$ cat src/rtl/luz_pkg.sv
// Shared types and default timing constants for the smart lighting blocks.
package luz_pkg;

  // Button classifier states.
  typedef enum logic [1:0] {
    IDLE  = 2'd0,
    PRESS = 2'd1,
    HELD  = 2'd2
  } botao_state_t;

  // Default press thresholds, in clk cycles of button held high.
  localparam int DEBOUNCE_T_DEF        = 100;
  localparam int SWITCH_MODE_MIN_T_DEF = 5000;

endpackage

$ cat src/rtl/classificador_botao.sv
// Button press classifier: counts consecutive high samples of the button and
// emits a one-cycle 'curto' (short press, on release) or 'longo' (long press,
// while still held). Both pulses are combinational so the consumer's
// registers react on the same edge that samples the deciding button level.
module classificador_botao
  import luz_pkg::*;
#(
  parameter int DEBOUNCE_T        = DEBOUNCE_T_DEF,
  parameter int SWITCH_MODE_MIN_T = SWITCH_MODE_MIN_T_DEF
) (
  input  logic clk,
  input  logic rst,
  input  logic push_button,
  output logic curto,
  output logic longo
);

  localparam int TW = $clog2(SWITCH_MODE_MIN_T + 1);
  localparam logic [TW-1:0] TP_MAX  = TW'(SWITCH_MODE_MIN_T);
  localparam logic [TW-1:0] TP_LONG = TW'(SWITCH_MODE_MIN_T - 1);
  localparam logic [TW-1:0] TP_DEB  = TW'(DEBOUNCE_T);
  localparam logic [TW-1:0] TP_ONE  = TW'(1);

  botao_state_t    state, state_nxt;
  logic [TW-1:0]   tp;

  // Consecutive-high counter: clears on any low sample, saturates at the
  // long-press threshold so a button held forever cannot wrap.
  always_ff @(posedge clk or posedge rst) begin
    if (rst)
      tp <= '0;
    else if (!push_button)
      tp <= '0;
    else if (tp != TP_MAX)
      tp <= tp + TP_ONE;
  end

  // State register.
  always_ff @(posedge clk or posedge rst) begin
    if (rst)
      state <= IDLE;
    else
      state <= state_nxt;
  end

  // Next state and press pulses. tp holds the number of highs seen before
  // the current sample, so tp == SWITCH_MODE_MIN_T-1 with the button still
  // high means this sample is the long-press threshold.
  always_comb begin
    state_nxt = state;
    curto     = 1'b0;
    longo     = 1'b0;
    unique case (state)
      IDLE: begin
        if (push_button)
          state_nxt = PRESS;
      end
      PRESS: begin
        if (!push_button) begin
          curto     = (tp >= TP_DEB);
          state_nxt = IDLE;
        end else if (tp == TP_LONG) begin
          longo     = 1'b1;
          state_nxt = HELD;
        end
      end
      HELD: begin
        // Release after a long press is deliberately silent.
        if (!push_button)
          state_nxt = IDLE;
      end
      default: state_nxt = IDLE;
    endcase
  end

endmodule

$ cat src/rtl/controle_lampada.sv
// Lamp control core: automatic mode follows presence and the shutdown pulse,
// manual mode toggles the lamp on short presses; a long press swaps modes.
module controle_lampada
  import luz_pkg::*;
#(
  parameter int DEBOUNCE_T        = DEBOUNCE_T_DEF,
  parameter int SWITCH_MODE_MIN_T = SWITCH_MODE_MIN_T_DEF
) (
  input  logic clk,
  input  logic rst,
  input  logic push_button,
  input  logic infravermelho,
  input  logic C,
  output logic L,
  output logic manual
);

  logic curto, longo;

  classificador_botao #(
    .DEBOUNCE_T       (DEBOUNCE_T),
    .SWITCH_MODE_MIN_T(SWITCH_MODE_MIN_T)
  ) u_botao (
    .clk        (clk),
    .rst        (rst),
    .push_button(push_button),
    .curto      (curto),
    .longo      (longo)
  );

  // Mode register: flips on each long press.
  always_ff @(posedge clk or posedge rst) begin
    if (rst)
      manual <= 1'b0;
    else if (longo)
      manual <= ~manual;
  end

  // Lamp register. The lamp holds through the mode-toggle cycle; the new
  // mode's rules start on the following cycle. In automatic mode presence
  // beats the shutdown pulse when both arrive together.
  always_ff @(posedge clk or posedge rst) begin
    if (rst)
      L <= 1'b0;
    else if (longo)
      L <= L;
    else if (manual) begin
      if (curto)
        L <= ~L;
    end else begin
      if (infravermelho)
        L <= 1'b1;
      else if (C)
        L <= 1'b0;
    end
  end

endmodule

$ cat config.mk
export PLATFORM = ihp-sg13g2
export DESIGN_NAME = controle_lampada
export DESIGN_NICKNAME = d
export VERILOG_FILES = /design/src/rtl/luz_pkg.sv /design/src/rtl/classificador_botao.sv /design/src/rtl/controle_lampada.sv
export SDC_FILE = /design/constraint.sdc
export NUM_CORES = 1
export LEC_CHECK = 0
export BUFFER_PORTS_ARGS = -buffer_cell sg13g2_buf_2
export CORE_MARGIN = 22
export CORE_UTILIZATION = 40
export CTS_BUF_LIST = sg13g2_buf_8
export DETAILED_ROUTE_END_ITERATION = 10
export MAX_ROUTING_LAYER = Metal4
export PLACE_DENSITY = 0.64
export SLEW_MARGIN = 20
export SYNTH_ARGS = -nofsm -noshare
export SYNTH_HDL_FRONTEND = slang
export SYNTH_SLANG_ARGS = --single-unit
$ cat constraint.sdc
create_clock -name clk -period 1 [get_ports clk]
set_input_delay 0.3 -clock clk [delete_from_list [all_inputs] [get_ports clk]]
set_output_delay 0.3 -clock clk [all_outputs]
set_load 0.005 [all_outputs]
Word level (Yosys, flattened, before mapping) --
Cells that the tools add are included.
Storage, ports and cells: register bits after elaboration 17, bits of input ports 5, output and inout port bits 2, logic and storage cells 38
Operators by class: $add $sub $neg 1, $lt $le $gt $ge 1, eq/ne operators 9, mux-type cells 16, bitwise gates (word level) 3, reductions and logical operators 4
Operators with widths (number):
- $mux W13 | 2
- $add A13 B1 Y13 const B | 1
- $eq A13 B13 Y1 const B | 1
- $ge A13 B7 Y1 const B | 1
- $ne A13 B13 Y1 const B | 1
- $mux W1 | 9
- $mux W2 | 4
- $pmux W2 S3 | 1
- $reduce_and A3 Y1 | 2
- $ne A2 B1 Y1 const B | 2
- $ne A2 B2 Y1 const B | 2
- $ne A3 B2 Y1 const B | 1
- $not A1 Y1 | 3
- $reduce_bool A3 Y1 | 1
- $eq A2 B1 Y1 const B | 1
- $eq A2 B2 Y1 const B | 1
- $logic_not A2 Y1 | 1

Depth between registers and ports, before layout --
Gate-level depths: netlist of the first run.
depth after elaboration 6, depth in mapped cells 5, mapped depth without buffers 5

Hierarchy --
From an unflattened synthesis of the first run, not the netlist that was laid out.
Unflattened totals: cell total of the unflattened synthesis 98, area total of the unflattened synthesis 1669.2 um2
By module, submodules not included:
- classificador_botao | times used 1, cells an instance 87, area each 1475.1 um2, seq. area each 734.8 um2
- controle_lampada | times used 1, cells an instance 11, area each 194.1 um2, seq. area each 98.0 um2

Least setup slack after synthesis of the first run --
Ideal clock, no wire load.
path type register to register, start register u_botao.tp[0], end register u_botao.tp[12], library setup time 117 ps, arrival time 947 ps, required time 883 ps, setup slack -64 ps, cell stages (with the launch flop) 6, path buffers 0, period minus slack after synthesis 1064 ps, cell sequence dfrbpq_1 -> nand4_1 -> nor3_2 -> nand4_1 -> xnor2_1 -> and2_1
Between the ends: word-level cells in the longest chain between the ends 3, elaborated cells on any way between the ends 5, classes of those cells add/sub (1); eq/ne (2); mux (2)
Ends and longest elaborated chain:
- from (decl) | line classificador_botao.sv:25 | logic [TW-1:0] tp;
- from (signal assigned) | line classificador_botao.sv:35 | tp <= tp + TP_ONE;
- $add A13 B1 Y13 | line classificador_botao.sv:35
- $mux W13 | line classificador_botao.sv:34 | else if (tp != TP_MAX)
- $mux W13 | line classificador_botao.sv:32 | else if (!push_button)
Parallel ways exist; a longest one is shown, timed or not. The select of a mux whose other input is x is not followed. A chain may end at the register's enable or synchronous reset.

Final worst setup path of the first run --
start register u_botao.tp[0], end register u_botao.state[1]
Between the ends: word-level cells in the longest chain between the ends 3
Ends and longest elaborated chain:
- $eq A13 B13 Y1 | line classificador_botao.sv:62 | end else if (tp == TP_LONG) begin
- $ne A3 B2 Y1 (no source line)
- $reduce_and A3 Y1 (no source line)
- to (signal assigned) | line classificador_botao.sv:43 | state <= state_nxt;
- to (decl) | line classificador_botao.sv:24 | botao_state_t state, state_nxt;
Every way passes these cells.

==> flow_summary.ini, run 1 <==
[outcome]
status = finished with violations
violations = setup timing

[clock_network]
cts.sinks = 17
htree_levels = 2
cts.clk_slew.worst_paths_ns = 0.03
clk_latency_ns = 0.14
clockBufferDepth = 2
cts_tree = built
root_buffer = buf_8
cts_buffers = 5

[place]
place.gp.congestion = 0.566
dp_hpwl_um = 1970
dp_slack_ns = -0.0472
numPlacedInstances = 113
numPortBuffers = 6

[power_and_ir_drop]
power.density_nw_per_um2 = 786
power.internal_mw = 1.34
max-vdd-ir-drop_mv = 6.57
pwr-share-seq_pct = 60.0
p_leak_nw = 122
power.switching_uw = 232
power_mw = 1.57
comb_power_share_pct = 3.8
swShare_pct = 14.8
p_clk_share_pct = 36.2

[timing]
setup_ws_ns = -0.00127
rsz0062_at_grt = true
hold_slack_ns = 0.330
drv_fanout = 0
period_minus_slack_ns = 1.00
setup_viol = 1
relSlewSlack_pct = 90.9
fin_skew_ns = 0.00146
slew_viol_final = 0
fin_crit_sh_pct = 100
timing.fmax_mhz = 999
hold_viol_final = 0
worst_pin_slew_ns = 0.229

[synth]
yosys.area_share.simple_pct = 28.6
synth_compound_area_share_pct = 3.66
netlist_instances = 88
synth-seq-area-share_pct = 52.5
synth_mux_area_share_pct = 1.14
synth_area_per_cell_um2 = 18.0
ys_types = 24
synth-seq-cells = 17
synthXorXnorAreaFrac_pct = 11.9
syn_nets = 93
yosysWarnings = 1
synth_comb_area_leader = simple AND/OR/NAND/NOR gates
netlist_area_um2 = 1590

[floorplanning]
core_um2 = 3800
fp.dieH_um = 107
placementRows = 16
die_w_um = 107
ios = 7
start_util_pct = 41.7
die_area_um2 = 11400
nWellTaps = 0

[setup_path]
crit_chain = and4_1 -> and4_1 -> and3_2 -> buf_1 -> mux2_1 -> and2_1
cp_top_family = simple AND/OR/NAND/NOR gates
crit_type = reg -> reg
critPathMaxFanout = 4
crit_slowest_cell = dfrbpq_2
cp-start-kind = flip-flop
cp.arrival_ns = 1.02
slowest_delay_ns = 0.19
worst-path-buf-inv = 1
cp-end-kind = flip-flop
worstPathRequired_ns = 1.02
crit_path_frequent_cell = and4_1

[route]
drcViolationCount = 0
drt_wl_total_um = 2600
vias_per_cell = 5.41
drt_iter0_drc = 24
ant_nets = 0
first_pass_iters = 4
vias = 703
wl_per_cell_um = 20.0

[grt]
grt_max_degree = 9
gr-max-usage-layer = Metal2
grt_pass1_wl_um = 4390
grt_usage_pct = 4.99
grt.overflow.total = 0
global_route.usage.metal2_pct = 9.72
antenna_found_initial = 0
grt_pass1_vias = 751
metal4_usage_pct = 0
globalRoutemetal3Util_pct = 5.19

[cells_and_area]
areaGrowthSynthToFinish_pct = 26.1
layout.cells.non_filler = 130
drive_gt1_share_pct = 20.8
nets = 134
antenna_cells = 0

[job]
maxCapViolCount = 0

[min_path]
min_path_type = reg -> reg
## per-stage QoR
step           cell area [µm²]  setup TNS [ns]  util, %
4_1_cts                   1970        -0.00388     51.7
3_3_place_gp              1790         -0.0157     46.9
5_1_grt                   2000          -0.563     52.6
2_1_floorplan             1590               0        -
3_5_place_dp              1790         -0.0668     46.9
6_report                  2000        -0.00127     52.6
## power groups by stage
stage	clock (mW)	sequential [mW]	combinational, mW
after floorplan	0	0.952	0.0285
after global placement	0	0.950	0.0541
after detailed placement	0	0.951	0.0568
after CTS	0.579	0.943	0.0585
after global routing	0.607	0.944	0.0664
final	0.569	0.943	0.0603
## layout by cell type, fill, tap and decap left out, types with 2 or more instances in the layout
master	n
nand2_1	4
nor2b_1	3
nand4_1	4
a21o_1	2
dfrbpq_2	4
nand3_1	4
and3_2	2
and4_1	3
nor2_1	4
nor3_1	4
inv_1	7
buf_1	24
xnor2_1	9
xor2_1	4
dfrbpq_1	13
and2_1	11
buf_8	5
buf_2	11
## cell families after synthesis
logic type             count (synthesis)
AND/OR/NAND/NOR                       46
XOR/XNOR                              13
AO/OA/AOI/OAI                          5
multiplexers                           1
flip-flops                            17
buffers and inverters                  6
## per-layer routing
metal / vias up / wire (µm)
Metal5: - / 0
Metal4: 0 / 75
Metal3: 11 / 1050
Metal2: 295 / 1480
Metal1: 397 / -
## Yosys cell counts
cell type | instances | area [µm²]
and3_1 | 3 | 38.1
a21oi_1 | 1 | 9.07
nand2_1 | 5 | 36.3
dfrbpq_1 | 17 | 833
a221oi_1 | 1 | 14.5
xnor2_1 | 9 | 131
or2_2 | 1 | 10.9
and2_1 | 11 | 99.8
o21ai_1 | 1 | 9.07
nor2_1 | 4 | 29.0
a21o_1 | 2 | 25.4
nor3_2 | 1 | 16.3
nor4_1 | 1 | 10.9
nor2b_1 | 3 | 27.2
mux2_1 | 1 | 18.1
or4_2 | 1 | 16.3
inv_1 | 5 | 27.2
nand3_1 | 4 | 36.3
or2_1 | 1 | 9.07
and4_1 | 3 | 43.5
xor2_1 | 4 | 58.1
nor3_1 | 4 | 36.3
buf_1 | 1 | 7.26
nand4_1 | 4 | 43.5
## area by class of cell
| cell class | count | area [µm²] |
|---|---|---|
| clock inverter | 3 | 16.3 |
| inverter | 5 | 29.0 |
| sequential | 17 | 840 |
| clock buffer | 5 | 118 |
| multi-input combinational | 65 | 722 |
| fill | 223 | 1800 |
| timing repair buffer | 35 | 274 |
## sequential cells by signal, summed over array words and instances (netlist names)
| name | count |
|---|---|
| manual | 1 |
| L | 1 |
| u_botao.tp | 13 |
| u_botao.state | 2 |
## worst register-to-register path, stage delays in order (launching register included)
cell and delay [ns]:
dfrbpq_2 0.19, and4_1 0.15, and4_1 0.13, and3_2 0.16, buf_1 0.08, mux2_1 0.10, and2_1 0.09
## repair_timing
item | 4_1_cts | 5_1_grt
endpoints found under the hold margin | 0 | 0
pin swaps | 6 | 7
setup endpoints to repair | 4 | 12
setup buffers | 7 | 4
gates resized for setup | 2 | 7
hold buffers | 0 | 0
## path summary, 6_finish.rpt
kind	from	slack [ns]	end	depth (start not counted)
setup / recovery	u_botao.tp[0]	-0.001	u_botao.state[1]	6
hold / removal	manual	0.33	manual	1
setup reg to reg	u_botao.tp[0]	-0.001	u_botao.state[1]	6
hold reg to reg	manual	0.33	manual	1
max in group asynchronous	rst	0.31	manual	3
min in group asynchronous	rst	0.39	u_botao.tp[1]	2
Note: power is estimated with default switching activity, not from simulation.
==> inputs of run 2 (changes only) <==
CORE_MARGIN = 24   (was 22)
==> flow_summary.ini, run 2 (synthesis gave the netlist of run 1 again) <==
[outcome]
status = finished with violations
violations = setup timing

[setup_path]
worstReg2RegStart = u_botao.tp[0]
cp.arrival_ns = 1.05
ff2ff_path_depth = 7
worstPathRequired_ns = 1.03
r2r-end = u_botao.tp[8]
cp-end-kind = flip-flop
crit_type = reg -> reg
regToRegSetupSlack_ns = -0.02
critPathMaxFanout = 5
cp-start-kind = flip-flop

[timing]
timing.fmax_mhz = 980
drv_fanout = 0
worst_pin_slew_ns = 0.153
setup_ws_ns = -0.0208
slew_viol_final = 0
hold_viol_final = 0
relSlewSlack_pct = 93.9
period_minus_slack_ns = 1.02
rsz0062_at_grt = true
fin_tns_setup_ns = -0.0434
setup_viol = 3
fin_crit_sh_pct = 102
hold_slack_ns = 0.316
fin_skew_ns = 0.00167

[min_path]
worstHoldPathCells = 1
min_to = manual
min_path_type = reg -> reg
min_from = manual

[power_and_ir_drop]
swShare_pct = 14.7
p_clk_share_pct = 36.3
comb_power_share_pct = 3.7
pwr-share-seq_pct = 60.0
power.switching_uw = 231
power.internal_mw = 1.34
power.density_nw_per_um2 = 796
max-vdd-ir-drop_mv = 6.20
p_leak_nw = 127

[cells_and_area]
fillCellCount = 207
layout.cells.non_filler = 126
final_cell_mix = buf_1 (20), dfrbpq_1 (13), and2_1 (11), buf_2 (11), xnor2_1 (9)
nets = 130
regMostFlops = u_botao.tp
final_common_cell = buf_1
fin_area_um2 = 1970
areaGrowthSynthToFinish_pct = 24.5
drive_gt1_share_pct = 22.2
antenna_cells = 0
reg.largest.list = u_botao.tp x13, u_botao.state x2
largest_register_ffs = 13

[clock_network]
cts_buffers = 5
clockBufferDepth = 2
htree_levels = 2
cts_tree = built
cts.clk_slew.worst_paths_ns = 0.02
clk_latency_ns = 0.14
ctsHoldBuffers = 0
root_buffer = buf_8
cts.sinks = 17

[route]
drt_wl_total_um = 2470
vias = 723
drt_iter0_drc = 48
drcViolationCount = 0
vias_per_cell = 5.74
ant_nets = 0
first_pass_iters = 4
wl_per_cell_um = 19.6

[grt]
grt_usage_pct = 4.31
grt_pass1_vias = 741
grt_max_degree = 9
antenna_found_initial = 0
grt_pass1_wl_um = 4150
grt.overflow.total = 0

[place]
place.gp.congestion = 0.610
numPlacedInstances = 112
dp_hpwl_um = 1770
numPortBuffers = 6
placed_area_um2 = 1780
dp_slack_ns = -0.0241

[floorplanning]
placementRows = 16
ios = 7
core_um2 = 3800
start_util_pct = 41.7
fp.dieH_um = 111
die_w_um = 111
die_area_um2 = 12300
nWellTaps = 0

[job]
maxCapViolCount = 0
run 2: power groups by stage:
stage          Clock (mW)  Combinational, mW  Sequential (mW)
2_1_floorplan           0             0.0285            0.952
3_3_place_gp            0             0.0556            0.950
3_5_place_dp            0             0.0561            0.950
4_1_cts             0.582             0.0568            0.942
5_1_grt             0.621             0.0653            0.944
6_report            0.570             0.0577            0.943
run 2: layer usage:
| metal | GRT usage [%] | wire [µm] |
|---|---|---|
| Metal5 | - | 0 |
| Metal2 | 7.68 | 1380 |
| Metal3 | 5.02 | 1070 |
| Metal4 | 0 | 20 |
run 2: layout make-up:
class	instances	area, µm²	area share, %
clock buffer	5	118	5.97
clock inverter	3	16.3	0.827
inverter	5	29.0	1.47
multi-input combinational	65	726	36.8
sequential	17	840	42.6
timing repair buffer	31	245	12.4
run 2: worst max path at each step:
| stage | start | to | slack (ns) |
|---|---|---|---|
| floorplan | u_botao.tp[2] | u_botao.tp[12] | 0.003 |
| global placement | u_botao.tp[2] | L | -0.02 |
| detailed placement | u_botao.tp[2] | L | -0.02 |
| CTS | u_botao.tp[2] | u_botao.tp[9] | -0.005 |
| global route | u_botao.tp[0] | u_botao.tp[12] | -0.09 |
| finish | u_botao.tp[0] | u_botao.tp[8] | -0.02 |
run 2: worst max-delay path, stage by stage, from the launching register on:
cell      delay (ns)
dfrbpq_2        0.18
nand4_1         0.16
nor3_2          0.14
buf_2           0.12
buf_1           0.08
nand2_2         0.05
xnor2_1         0.09
and2_1          0.08
run 2: timing repair:
action	CTS	global route
endpoints found under the setup margin	3	8
setup buffers	1	5
pin swaps	4	7
resized for setup	2	5
run 2: metrics by stage:
stage	total power [mW]	util [%]
5_1_grt	1.63	51.9
2_1_floorplan	0.981	-
4_1_cts	1.58	50.6
3_3_place_gp	1.01	46.9
3_5_place_dp	1.01	46.9
6_report	1.57	51.9
==> inputs of run 3 (changes only) <==
--- a/config.mk
+++ b/config.mk
@@ -12,2 +12,3 @@
 export DETAILED_ROUTE_END_ITERATION = 10
+export HOLD_SLACK_MARGIN = 0.15
 export MAX_ROUTING_LAYER = Metal4
==> constraint.sdc (replaced) <==
create_clock -name clk -period 1 [get_ports clk]
set_input_delay 0.15 -clock clk [delete_from_list [all_inputs] [get_ports clk]]
set_output_delay 0.15 -clock clk [all_outputs]
set_load 0.005 [all_outputs]
==> flow_summary.ini, run 3 (synthesis gave the netlist of run 1 again) <==
[timing]
slew_viol_final = 0
timing.fmax_mhz = 995
fin_crit_sh_pct = 101
period_minus_slack_ns = 1.01
fin_skew_ns = 0.00157
worst_pin_slew_ns = 0.235
hold_viol_final = 0
relSlewSlack_pct = 90.6
drv_fanout = 0
rsz0062_at_grt = true
setup_ws_ns = -0.00548
setup_viol = 1

[setup_path]
crit_type = reg -> reg
worstPathRequired_ns = 1.00
ff2ff_path_depth = 5
cp-end-kind = flip-flop
cp.arrival_ns = 1.01
critPathMaxFanout = 5
cp-start-kind = flip-flop
regToRegSetupSlack_ns = -0.005

[power_and_ir_drop]
p_leak_nw = 126
swShare_pct = 14.5
p_clk_share_pct = 36.0
power.switching_uw = 228
power.density_nw_per_um2 = 788
max-vdd-ir-drop_mv = 5.93
pwr-share-seq_pct = 60.2
power.internal_mw = 1.34
power_mw = 1.57
comb_power_share_pct = 3.8

[route]
drcViolationCount = 0
drt_iter0_drc = 40
vias = 726
vias_per_cell = 5.67
first_pass_iters = 4
drt_wl_total_um = 2560
ant_nets = 0
wl_per_cell_um = 20.0

[clock_network]
ctsHoldBuffers = 0
clk_latency_ns = 0.14
cts_buffers = 5
htree_levels = 2
root_buffer = buf_8
cts.clk_slew.worst_paths_ns = 0.02
clockBufferDepth = 2
cts_tree = built
cts.sinks = 17

[floorplanning]
core_um2 = 3800
fp.dieH_um = 111
placementRows = 16
nWellTaps = 0
die_w_um = 111
die_area_um2 = 12300
start_util_pct = 41.7
ios = 7

[cells_and_area]
regMostFlops = u_botao.tp
antenna_cells = 0
fillCellCount = 211
final_common_cell = buf_1
reg.largest.list = u_botao.tp x13, u_botao.state x2
largest_register_ffs = 13
areaGrowthSynthToFinish_pct = 25.4
nets = 132
post-route-util_pct = 52.3
final_cell_mix = buf_1 (21), dfrbpq_1 (14), buf_2 (12)
drive_gt1_share_pct = 20.3

[grt]
grt.overflow.total = 0
grt_pass1_vias = 732
antenna_found_initial = 0
grt_max_degree = 9
grt_pass1_wl_um = 4310
grt_usage_pct = 4.50

[min_path]
min_path_type = in -> reg
worstHoldPathCells = 2

[outcome]
status = finished with violations
violations = setup timing

[place]
dp_hpwl_um = 1920
place.gp.congestion = 0.610
numPortBuffers = 6

[job]
maxCapViolCount = 0
-- run 3: final cells by class --
type | count | area [µm²] | area share, %
Inverter | 5 | 29.0 | 1.46
Clock buffer | 5 | 118 | 5.93
Timing Repair Buffer | 33 | 261 | 13.1
Multi-Input combinational cell | 65 | 726 | 36.5
Clock inverter | 3 | 16.3 | 0.821
Sequential cell | 17 | 838 | 42.2
-- run 3: per-layer routing --
metal	global-route usage, %	wire [µm]	up-vias
Metal1	-	-	395
Metal2	9.00	1500	316
Metal3	4.49	1020	15
Metal4	0	45	0
Metal5	-	0	-
-- run 3: path summary, 6_finish.rpt --
kind	startpoint	endpoint
worst max-delay path	u_botao.tp[2]	L
worst min-delay path	push_button	u_botao.state[1]
worst max register to register	u_botao.tp[2]	L
worst min register to register	manual	manual
max in group asynchronous	rst	u_botao.tp[5]
min in group asynchronous	rst	u_botao.tp[7]
-- run 3: power by group through the flow --
stage                     clock [mW]  sequential [mW]  combinational, mW
after global routing           0.606            0.943             0.0673
after global placement             0            0.950             0.0529
after floorplan                    0            0.952             0.0285
final                          0.565            0.943             0.0594
after CTS                      0.574            0.942             0.0583
after detailed placement           0            0.951             0.0543
-- run 3: through the flow --
step / hold slack [ns] / setup TNS (ns) / setup WS [ns] / cells / instance area [µm²]
after floorplan: 0.237 / 0 / 0.00292 / 88 / 1590
after global placement: 0.315 / -0.0126 / -0.0126 / 112 / 1780
after detailed placement: 0.316 / -0.0438 / -0.0438 / 112 / 1780
after CTS: 0.208 / -0.00182 / -0.00182 / 124 / 1950
after global routing: 0.213 / -0.328 / -0.0765 / 128 / 1990
final: 0.206 / -0.00548 / -0.00548 / 128 / 1990
-- run 3: worst max-delay path, cell delays in order (launching register included) --
cell,delay (ns)
dfrbpq_2,0.18
and4_1,0.15
and4_1,0.13
and3_2,0.16
nand3_1,0.10
a221oi_1,0.14
-- run 3: timing repair --
item                                    4_1_cts  5_1_grt
setup buffers                                 4        4
pin swaps                                     3       10
endpoints found under the setup margin        3       10
hold endpoints to repair                      0        0
resized for setup                             2        4
